## src/rtl/bit_seq_detector.sv

```systemverilog
// -----------------------------------------------------------------------------
// bit_seq_detector
//
// Purpose:
//   This block sits downstream of a 1-bit enabled flop stage. It takes the
//   registered serial bit and the enable that qualifies it. It keeps a history
//   of the last PAT_WIDTH accepted bits and raises a one-cycle match pulse each
//   time that history equals PATTERN. Matches are counted in a saturating
//   counter that can be read as status.
//
// Parameters:
//   PAT_WIDTH  pattern length in bits (2..16)
//   PATTERN    target pattern; MSB is the oldest accepted bit
//   CNT_WIDTH  width of the saturating match counter
//
// Ports:
//   clk        in   1          system clock, rising edge
//   reset      in   1          synchronous, active-high reset
//   d_in       in   1          serial data bit (q of the upstream flop)
//   en         in   1          bit-valid qualifier; bit accepted on clk with en=1
//   cnt_clr    in   1          synchronous clear of match_cnt only
//   hist       out  PAT_WIDTH  last PAT_WIDTH accepted bits, newest in bit 0
//   fill_full  out  1          at least PAT_WIDTH bits accepted since the
//                              history was last emptied
//   match      out  1          one-cycle pulse, pattern detected
//   match_cnt  out  CNT_WIDTH  number of matches, saturating
//
// Optional build macro:
//   SEQ_NONOVERLAP_EN  When defined, detection is non-overlapping. The edge
//                      that sets match also empties the history and the fill
//                      count, so a new match needs PAT_WIDTH fresh bits. When
//                      undefined, detection overlaps and the fill count only
//                      returns to zero on reset.
// -----------------------------------------------------------------------------
module bit_seq_detector #(
  parameter int unsigned          PAT_WIDTH = 4,
  parameter logic [PAT_WIDTH-1:0] PATTERN   = 4'b1011,
  parameter int unsigned          CNT_WIDTH = 8
) (
  input  logic                 clk,
  input  logic                 reset,
  input  logic                 d_in,
  input  logic                 en,
  input  logic                 cnt_clr,
  output logic [PAT_WIDTH-1:0] hist,
  output logic                 fill_full,
  output logic                 match,
  output logic [CNT_WIDTH-1:0] match_cnt
);

  // The fill counter has to hold every value from 0 through PAT_WIDTH.
  localparam int unsigned          FILL_W   = $clog2(PAT_WIDTH + 1);
  localparam logic [FILL_W-1:0]    FILL_MAX = FILL_W'(PAT_WIDTH);
  localparam logic [CNT_WIDTH-1:0] CNT_MAX  = '1;

  // FILLING: fewer than PAT_WIDTH bits are held, so the history is not yet
  //          trustworthy and cannot produce a match.
  // RUN:     the history is full and every accepted bit is a candidate match.
  typedef enum logic {
    FILLING = 1'b0,
    RUN     = 1'b1
  } state_t;

  state_t                 state_reg, state_next;
  logic [FILL_W-1:0]      fill_reg, fill_next;
  logic [PAT_WIDTH-1:0]   hist_reg, hist_next;
  logic [PAT_WIDTH-1:0]   hist_shift;
  logic                   fill_full_reg, fill_full_next;
  logic                   match_reg, match_next;
  logic [CNT_WIDTH-1:0]   cnt_reg, cnt_next;
  logic                   hit;

  // ---------------------------------------------------------------------------
  // History shift: bit 0 takes the new bit and every older bit moves up one
  // place. The oldest bit (MSB) is discarded.
  // ---------------------------------------------------------------------------
  assign hist_shift[0] = d_in;

  generate
    for (genvar gi = 1; gi < PAT_WIDTH; gi++) begin : g_shift
      assign hist_shift[gi] = hist_reg[gi-1];
    end
  endgenerate

  // ---------------------------------------------------------------------------
  // State register
  // ---------------------------------------------------------------------------
  always_ff @(posedge clk) begin
    if (reset) begin
      state_reg     <= FILLING;
      fill_reg      <= '0;
      hist_reg      <= '0;
      fill_full_reg <= 1'b0;
      match_reg     <= 1'b0;
      cnt_reg       <= '0;
    end else begin
      state_reg     <= state_next;
      fill_reg      <= fill_next;
      hist_reg      <= hist_next;
      fill_full_reg <= fill_full_next;
      match_reg     <= match_next;
      cnt_reg       <= cnt_next;
    end
  end

  // ---------------------------------------------------------------------------
  // Next-state logic
  // ---------------------------------------------------------------------------
  always_comb begin
    state_next = state_reg;
    fill_next  = fill_reg;
    hist_next  = hist_reg;
    hit        = 1'b0;
    cnt_next   = cnt_reg;

    if (en) begin
      hist_next = hist_shift;

      case (state_reg)
        FILLING: begin
          fill_next = fill_reg + 1'b1;
          if (fill_next == FILL_MAX) begin
            state_next = RUN;
          end
        end
        RUN: begin
          // The count saturates once the history is full.
          fill_next = FILL_MAX;
        end
        default: begin
          state_next = FILLING;
          fill_next  = '0;
        end
      endcase

      // The match is decided on the bit being accepted now, not on the
      // registered history. This lets the pulse appear in the cycle right
      // after the final pattern bit. Gating on the fill count stops a stale
      // all-zero history from matching patterns such as 0001 right after
      // reset.
      hit = (fill_next == FILL_MAX) && (hist_next == PATTERN);
    end

`ifdef SEQ_NONOVERLAP_EN
    // Non-overlapping mode: a match uses up the bits that formed it.
    if (hit) begin
      hist_next  = '0;
      fill_next  = '0;
      state_next = FILLING;
    end
`endif

    match_next     = hit;
    fill_full_next = (fill_next == FILL_MAX);

    // A clear takes priority over an increment on the same edge. Without a
    // clear, the count stops at all-ones and does not wrap.
    if (cnt_clr) begin
      cnt_next = '0;
    end else if (hit && (cnt_reg != CNT_MAX)) begin
      cnt_next = cnt_reg + 1'b1;
    end
  end

  // ---------------------------------------------------------------------------
  // Outputs: all come straight from registers
  // ---------------------------------------------------------------------------
  assign hist      = hist_reg;
  assign fill_full = fill_full_reg;
  assign match     = match_reg;
  assign match_cnt = cnt_reg;

endmodule

```

## config.mk

```make
export PLATFORM = ihp-sg13g2
export DESIGN_NAME = bit_seq_detector
export DESIGN_NICKNAME = d
export VERILOG_FILES = /design/src/rtl/bit_seq_detector.sv
export SDC_FILE = /design/constraint.sdc
export NUM_CORES = 1
export LEC_CHECK = 0
export BUFFER_PORTS_ARGS = -buffer_cell sg13g2_buf_2
export CAP_MARGIN = 20
export CORE_AREA = 18 18 101 104
export CTS_CLUSTER_SIZE = 6
export DETAILED_ROUTE_END_ITERATION = 7
export DIE_AREA = 0 0 119 122
export GPL_TIMING_DRIVEN = 0
export MAX_ROUTING_LAYER = Metal4
export PLACE_DENSITY = 0.44
export RECOVER_POWER = 25
export SLEW_MARGIN = 20
export SYNTH_ARGS = -nofsm -noshare
export SYNTH_HDL_FRONTEND = slang
export SYNTH_SLANG_ARGS = --single-unit
```

## constraint.sdc

```tcl
create_clock -name clk -period 1.6 [get_ports clk]
set_input_delay 0 -clock clk [delete_from_list [all_inputs] [get_ports clk]]
set_output_delay 0 -clock clk [all_outputs]
set_load 0.02 [all_outputs]
```

==> metrics, run 1 <==
critical path data arrival time 1.17 ns; DP Worst Slack 0.501 ns; yosys warns 1; Num CTS Buffers 5; Reg power frac 69.8%; Initial Util 24.2%; Power Dens Cells 437 nW/um^2; Metal3 WL 1.42 mm; fin util 29.8%; Final HPWL DP 2.34 mm; area occupied by registers 882 um^2; Pint 0.000752 W; Max VDD drop 0.00133 V; worst min path class input port to register; largest net degree at the start of global routing 9; I/O Buffers 16; WP depth 6; Worst path top cell family by delay simple AND/OR/NAND/NOR gates; max-slew violation count 0; Fin Hold WS 0.0105 ns; Hold Vio Cnt, Final 0; reg2reg setup slack 0.48 ns; Filler cells 475; critical path required time 1.65 ns; ANT nets after route 0; post-synthesis sequential area ratio 53.2%; Comb pwr share 4.4%; Tmin final 1.12 ns; Sw Ratio 15.8%; vias per cell 5.30; Leak 306 nW; WL Metal2 1.62 mm; DR WL Metal4 10 um; final setup fails 0; Critical R2R Capture match_cnt[3]$_SDFFE_PP0P_; crit path cell chain nand3b_1 > nand2_1 > and2_1 > buf_8 > nand4_1 > a221oi_1; fin worst setup slack 0.481 ns; crit path capture match_cnt[3]$_SDFFE_PP0P_; max reg flops 8; sum of buffers and inverters on the critical path 1; Routed WL 3.05 mm; WS Path Type register to register; via count 763; global route overflow 0; FF-to-FF Start fill_reg[0]$_SDFF_PP0_; die width 119 um; Die Area 14500 um^2; TAP cells 0; clock-pin slew on the worst setup and hold paths 0.04 ns; Synth Register Bits 18; CTS sink count 18; Multi-input gate area 686 um^2; RSZ-0062 raised after global routing no; critical path fanouts, max 8; post-synth cell types 26; post-route clock period utilization 69.9%; Die Y 122 um; # DRC 0; Max Root-Sink Buffers 2; DRT Pass-1 Iters 4; antenna cells 0; max-fanout violation count 0; Final GP Congestion 0.582; post-synthesis cell area 1660 um^2; Skew-Pair Late Insertion Delay 0.19 ns; Critical-path top delay cell dfrbpq_1; Synth Instances 100; TritonCTS clock tree done; Root Driver buf_4; top achievable clock speed 894 MHz; post-DR wirelength/cell 21.2 um; Clk pwr share 25.8%; Initial DRC Count 21; initial antenna violation count 0; Area Overhead vs Synth 23.2%; final-stage net count 149; most frequent cells in the layout nand2_1, dfrbpq_1, tiehi; Rows 22; startpoint types register; first-pass GRT wire length 5.05 mm; Total GRT Usage 4.58%; worst clock skew 0.00470 ns; Tot Pwr 0.000893 W; setup TNS 0 ns; Worst setup startpoint fill_reg[0]$_SDFF_PP0_; share of layout cells above drive strength 1 11.8%; maxcap violations 0; Worst Setup End Kind register; run status finished, final reports clean; Top Metal Used Metal4; Mapped Avg Cell Area 16.6 um^2; Slew HR 92.7%; I/O pin cnt 19; Max H-tree Level 2; Core Area 6870 um^2; reg2reg path depth 6; vias in the first global route 862; net switching power 0.000141 W; Worst Tran Pin Value 0.183 ns; max incr delay on CP 0.25 ns
## power by group through the flow
stage                     combinational, W  sequential (W)  clock, W
final                            0.0000396        0.000623  0.000231
after detailed placement         0.0000372        0.000630         0
after global routing             0.0000451        0.000623  0.000259
after floorplan                  0.0000246        0.000630         0
after CTS                        0.0000402        0.000623  0.000240
after global placement           0.0000346        0.000630         0
## stage by stage
step,cell area (um^2),std cells
after CTS,2060,144
after floorplan,1780,117
after detailed placement,1940,135
final,2040,144
after global routing,2040,144
after global placement,1930,133
## synth_stat cells
cell,count,area share [%]
a21o_1,1,0.77
a21oi_1,12,6.6
a221oi_1,1,0.88
and2_1,3,1.6
and3_1,1,0.77
and4_1,4,3.5
buf_1,2,0.88
buf_8,2,2.8
dfrbpq_1,18,53
inv_1,4,1.3
nand2_1,18,7.9
nand2_2,1,0.66
nand2b_1,1,0.55
nand3_1,3,1.6
nand3b_1,1,0.77
nand4_1,3,2.0
nor2_1,7,3.1
nor2b_1,2,1.1
nor3_1,6,3.3
nor3_2,1,0.98
nor4_1,1,0.66
o21ai_1,3,1.6
or2_1,1,0.55
or3_1,1,0.77
tiehi,1,0.44
xor2_1,2,1.8
## kinds of logic after synthesis
| family | Yosys count | share of synthesized area, % |
|---|---|---|
| AO/OA/AOI/OAI | 17 | 9.85 |
| XOR/XNOR | 2 | 1.75 |
| buffers and inverters | 8 | 5.03 |
| flip-flops | 18 | 53.2 |
| other | 1 | 0.438 |
| AND/OR/NAND/NOR | 54 | 29.8 |
## what timing repair did
action / in CTS / in global routing
resized for setup: 0 / 0
setup endpoints to repair: 0 / 0
hold buffers: 2 / 0
endpoints found under the hold margin: 3 / 0
setup buffers: 0 / 0
## per-layer routing
layer,track usage [%],vias to the layer above
Metal3,5.47,2
Metal1,-,429
Metal2,7.92,332
Metal5,-,-
Metal4,0,0
## worst min path at each step
stage,start,end,cells after the start
final,d_in,hist[0]$_SDFFE_PP0P_,3
after global routing,d_in,hist[0]$_SDFFE_PP0P_,3
after CTS,d_in,hist[0]$_SDFFE_PP0P_,3
after detailed placement,reset,fill_reg[1]$_SDFF_PP0_,2
after global placement,d_in,hist[0]$_SDFFE_PP0P_,3
after floorplan,d_in,hist[0]$_SDFFE_PP0P_,2
## final cells by class
class                   count  share of cell area [%]
tie cells                  18                    6.39
repair buffers             20                    8.70
multi-input cells          73                    33.6
inverters                   4                    1.07
clock buffers               5                    3.55
flip-flops and latches     18                    43.2
clock inverters             2                   0.533
plain buffers               4                    3.02
## worst register-to-register path, stage delays in order (launching register included)
cell,delay [ns]
dfrbpq_1,0.25
nand3b_1,0.13
nand2_1,0.11
and2_1,0.13
buf_8,0.08
nand4_1,0.11
a221oi_1,0.17
(Power assumes the default switching activity.)
==> run 2: changes to the inputs <==
- PLACE_DENSITY: 0.44 -> 0.46
- clock period: 1.6 -> 1 ns (I/O delays scaled with it)
==> run 2 against run 1 <==
Effect of this change: wire length is 1.4% higher; fmax up 14%; core utilization grew 2.2 points; total power increased by 63%; clock power up 66%; non-clock buffer count rose by 13; critical path type unchanged; critical endpoint is now match_cnt[6]$_SDFFE_PP0P_; cell area increased by 7.3%; clock skew is 0.00093 ns lower.
==> metrics, run 2 (synthesis gave the netlist of run 1 again) <==
Routed WL 3.10 mm; Hold Path Sink fill_reg[1]$_SDFF_PP0_; Worst Min Path Start en; largest net degree at the start of global routing 9; reg2reg setup slack 0.02 ns; ANT nets after route 0; critical path required time 1.07 ns; RSZ-0062 raised after global routing yes; top achievable clock speed 1020 MHz; Fin Hold WS 0.0909 ns; Worst setup startpoint fill_reg[2]$_SDFF_PP0_; vias per cell 5.20; critical path data arrival time 1.05 ns; final-stage net count 162; Area Overhead vs Synth 32.2%; max reg flops 8; Max Root-Sink Buffers 2; Leak 298 nW; initial antenna violation count 0; Skew-Pair Late Insertion Delay 0.19 ns; FF-to-FF Start fill_reg[2]$_SDFF_PP0_; DRT Pass-1 Iters 6; max-fanout violation count 0; Hold Vio Cnt, Final 0; via count 821; Max VDD drop 0.00633 V; Die Area 14500 um^2; Root Driver buf_4; most frequent cells in the layout buf_1, tiehi, nand2_1; fin util 31.9%; Die Y 122 um; crit path cell chain nand3b_1 > nand2_2 > and2_1 > buf_8 > buf_4 > and4_1 > nor3_1; Core Area 6870 um^2; CTS sink count 18; post-DR wirelength/cell 19.6 um; Critical-path top delay cell dfrbpq_2; Tmin final 0.983 ns; Metal3 WL 1.41 mm; Total GRT Usage 4.44%; first-pass GRT wire length 4.96 mm; Rows 22; WL Metal2 1.63 mm; Final GP Congestion 0.596; worst min path class input port to register; Placement Cell Area 1950 um^2; WS Path Type register to register; global route overflow 0; Worst Setup End Kind register; max incr delay on CP 0.19 ns; Max H-tree Level 2; max-slew violation count 0; Final HPWL DP 2.27 mm; Initial DRC Count 114; run status finished, final reports clean; critical path fanouts, max 6; final setup fails 0; Top Metal Used Metal4; TAP cells 0; post-route clock period utilization 98.3%; reg2reg path depth 7; share of layout cells above drive strength 1 19.0%; Critical R2R Capture match_cnt[6]$_SDFFE_PP0P_; Slew HR 92.3%; maxcap violations 0; Initial Util 24.2%; startpoint types register; Worst Tran Pin Value 0.192 ns; commonest non-fill, non-tap cell in the layout buf_1; DR WL Metal4 56 um; I/O Buffers 16; vias in the first global route 827; I/O pin cnt 19; worst clock skew 0.00377 ns; Hold Path Depth 5; TritonCTS clock tree done; final instance area 2190 um^2; Filler cells 474; Power Dens Cells 664 nW/um^2; Num CTS Buffers 5; die width 119 um; # DRC 0; clock-pin slew on the worst setup and hold paths 0.04 ns; antenna cells 0
## run 2: cell type report
type	count	area (um^2)	share of cell area, %
sequential	18	893	40.7
multi-input combinational	73	700	32.0
timing repair buffer	33	294	13.4
tie	18	131	5.96
clock buffer	6	79.8	3.64
buffer	4	61.7	2.81
inverter	4	21.8	0.993
clock inverter	2	10.9	0.497
## run 2: per-layer routing
| metal | up-vias | track usage, % |
|---|---|---|
| Metal4 | 0 | 0 |
| Metal1 | 455 | - |
| Metal5 | - | - |
| Metal2 | 354 | 7.78 |
| Metal3 | 12 | 5.25 |
## run 2: how the worst max path moves through the flow
| stage | endpoint | slack [ns] | depth (start not counted) |
|---|---|---|---|
| after floorplan | match_cnt[3]$_SDFFE_PP0P_ | 0.003 | 6 |
| after global placement | match_cnt[3]$_SDFFE_PP0P_ | -0.08 | 6 |
| after detailed placement | match_cnt[3]$_SDFFE_PP0P_ | -0.11 | 8 |
| after CTS | match_cnt[3]$_SDFFE_PP0P_ | 0.005 | 6 |
| after global routing | match_cnt[3]$_SDFFE_PP0P_ | -0.06 | 6 |
| final | match_cnt[6]$_SDFFE_PP0P_ | 0.02 | 7 |
## run 2: stage by stage
stage	setup slack (ns)	setup TNS, ns	cells	power, W
after floorplan	0.00274	0	117	0.00105
after global placement	-0.0770	-0.0770	133	0.00106
after detailed placement	-0.113	-0.155	135	0.00107
after CTS	0.00473	0	152	0.00146
after global routing	-0.0593	-0.229	158	0.00151
final	0.0173	0	158	0.00146
## run 2: where the power goes
group | internal, W | switching (W)
sequential | 0.000990 | 0.00000530
combinational | 0.0000326 | 0.0000443
clock | 0.000201 | 0.000182
## run 2: timing repair
item,in CTS,in global routing
gates resized for setup,3,5
setup endpoints to repair,3,8
pin swaps,4,6
setup buffers,7,5
hold endpoints to repair,2,1
hold buffers,2,1
## run 2: worst max-delay path, delay by kind of cell, from the launching register on
kind          cells  cell delay (ns)
flops             1             0.19
simple gates      5             0.50
buf+inv           2             0.17
==> run 3: changes to the inputs <==
==> constraint.sdc (replaced) <==
create_clock -name clk -period 1 [get_ports clk]
set_input_delay 0.2 -clock clk [delete_from_list [all_inputs] [get_ports clk]]
set_output_delay 0.2 -clock clk [all_outputs]
set_load 0.02 [all_outputs]
==> run 3 against run 2 <==
Effect of this change: the flow now finishes with violations (negative setup slack); largest cell class unchanged; critical path depth unchanged; wire length up 5.4%; critical path type unchanged; highest routed layer unchanged; non-clock buffer count down 5; largest power group unchanged.
==> metrics, run 3 (synthesis gave the netlist of run 1 again) <==
sum of buffers and inverters on the critical path 2; Worst Setup End Kind register; Skew-Pair Late Insertion Delay 0.19 ns; WS Path Type register to register; Area Overhead vs Synth 31.6%; Worst setup startpoint fill_reg[2]$_SDFF_PP0_; via count 805; commonest non-fill, non-tap cell in the layout tiehi; I/O pin cnt 19; worst clock skew 0.00439 ns; post-route clock period utilization 101%; vias per cell 5.26; Die Y 122 um; Top Metal Used Metal4; clock-pin slew on the worst setup and hold paths 0.04 ns; # DRC 0; Hold-fix buffers, CTS 0; post-DR wirelength/cell 21.3 um; max-fanout violation count 0; worst min path class input port to register; Worst path top cell family by delay simple AND/OR/NAND/NOR gates; Critical R2R Capture match_cnt[6]$_SDFFE_PP0P_; crit path cell chain nand3b_1 > nand2_2 > and2_1 > buf_8 > buf_2 > and4_1 > nor3_2; Root Driver buf_4; first-pass GRT wire length 5.17 mm; die width 119 um; Metal3 WL 1.37 mm; Filler cells 475; reg2reg setup slack -0.008 ns; TAP cells 0; failing checks negative setup slack; share of layout cells above drive strength 1 26.1%; max incr delay on CP 0.20 ns; Total GRT Usage 4.80%; Initial DRC Count 50; fin worst setup slack -0.00818 ns; startpoint types register; global route overflow 0; initial antenna violation count 0; Power Dens Cells 665 nW/um^2; top achievable clock speed 992 MHz; reg2reg path depth 7; DP Worst Slack -0.132 ns; area occupied by registers 896 um^2; Tmin final 1.01 ns; RSZ-0062 raised after global routing yes; Worst Tran Pin Value 0.228 ns; Leak 297 nW; critical path fanouts, max 4; Multi-input gate area 729 um^2; vias in the first global route 809; Initial Util 24.2%; run status complete, but fails checks; max reg flops 8; Max Root-Sink Buffers 2; setup TNS -0.0156 ns; DRT Pass-1 Iters 4; critical path required time 1.07 ns; DR WL Metal4 37 um; WL Metal2 1.85 mm; CTS sink count 18; Routed WL 3.26 mm; FF-to-FF Start fill_reg[2]$_SDFF_PP0_; most frequent cells in the layout tiehi, buf_1, nand2_1, buf_2; antenna cells 0; maxcap violations 0; Core Area 6870 um^2; Max VDD drop 0.00276 V; Critical-path top delay cell dfrbpq_2; max-slew violation count 0; Final HPWL DP 2.36 mm; Final GP Congestion 0.576; Slew HR 90.9%; Die Area 14500 um^2; Num CTS Buffers 5; Rows 22; WP depth 7; final setup fails 2; Max H-tree Level 2; crit path capture match_cnt[6]$_SDFFE_PP0P_; Hold Vio Cnt, Final 0; I/O Buffers 16; ANT nets after route 0; largest net degree at the start of global routing 9; TritonCTS clock tree done; final-stage net count 157; critical path data arrival time 1.08 ns
[run 3: area by class of cell]
type,instances,share of cell area (%)
buffer,4,3.82
clock inverter,2,0.499
tie,18,5.99
multi-input combinational,73,33.4
sequential,18,41.1
timing repair buffer,28,10.6
inverter,4,0.998
clock buffer,6,3.66
[run 3: stage by stage]
stage	power, W	hold WS, ns	std cells	utilization (%)	cell area [um^2]
CTS	0.00146	0.176	147	30.5	2100
global route	0.00152	0.178	153	31.8	2180
floorplan	0.00105	0.303	117	-	1810
finish	0.00145	0.174	153	31.8	2180
global placement	0.00107	0.297	133	28.4	1950
detailed placement	0.00107	0.311	135	28.6	1970
[run 3: how the worst min path moves through the flow]
| stage | depth (start not counted) | endpoint | slack, ns | start |
|---|---|---|---|---|
| final | 2 | fill_reg[1]$_SDFF_PP0_ | 0.17 | reset |
| after floorplan | 2 | fill_reg[2]$_SDFF_PP0_ | 0.30 | fill_reg[2]$_SDFF_PP0_ |
| after detailed placement | 2 | hist[3]$_SDFFE_PP0P_ | 0.31 | hist[3]$_SDFFE_PP0P_ |
| after CTS | 2 | fill_reg[1]$_SDFF_PP0_ | 0.18 | reset |
| after global routing | 3 | hist[0]$_SDFFE_PP0P_ | 0.18 | en |
| after global placement | 2 | hist[3]$_SDFFE_PP0P_ | 0.30 | hist[3]$_SDFFE_PP0P_ |
[run 3: timing repair]
action,CTS,global route
endpoints found under the setup margin,3,7
pin swaps,3,9
resized for setup,5,11
setup buffers,4,6
[run 3: worst reg2reg max path, stage by stage, from the launching register on]
cell and delay (ns):
dfrbpq_2 0.20, nand3b_1 0.15, nand2_2 0.07, and2_1 0.11
buf_8 0.08, buf_2 0.09, and4_1 0.16, nor3_2 0.04
[run 3: power by group]
| part | switching, W | internal (W) |
|---|---|---|
| combinational | 0.0000443 | 0.0000304 |
| sequential | 0.00000474 | 0.000990 |
| clock | 0.000181 | 0.000201 |
| total | 0.000230 | 0.00122 |
[run 3: layer usage]
layer	up-vias	GRT usage [%]
Metal3	12	5.00
Metal2	342	9.31
Metal5	-	-
Metal1	451	-
Metal4	0	0
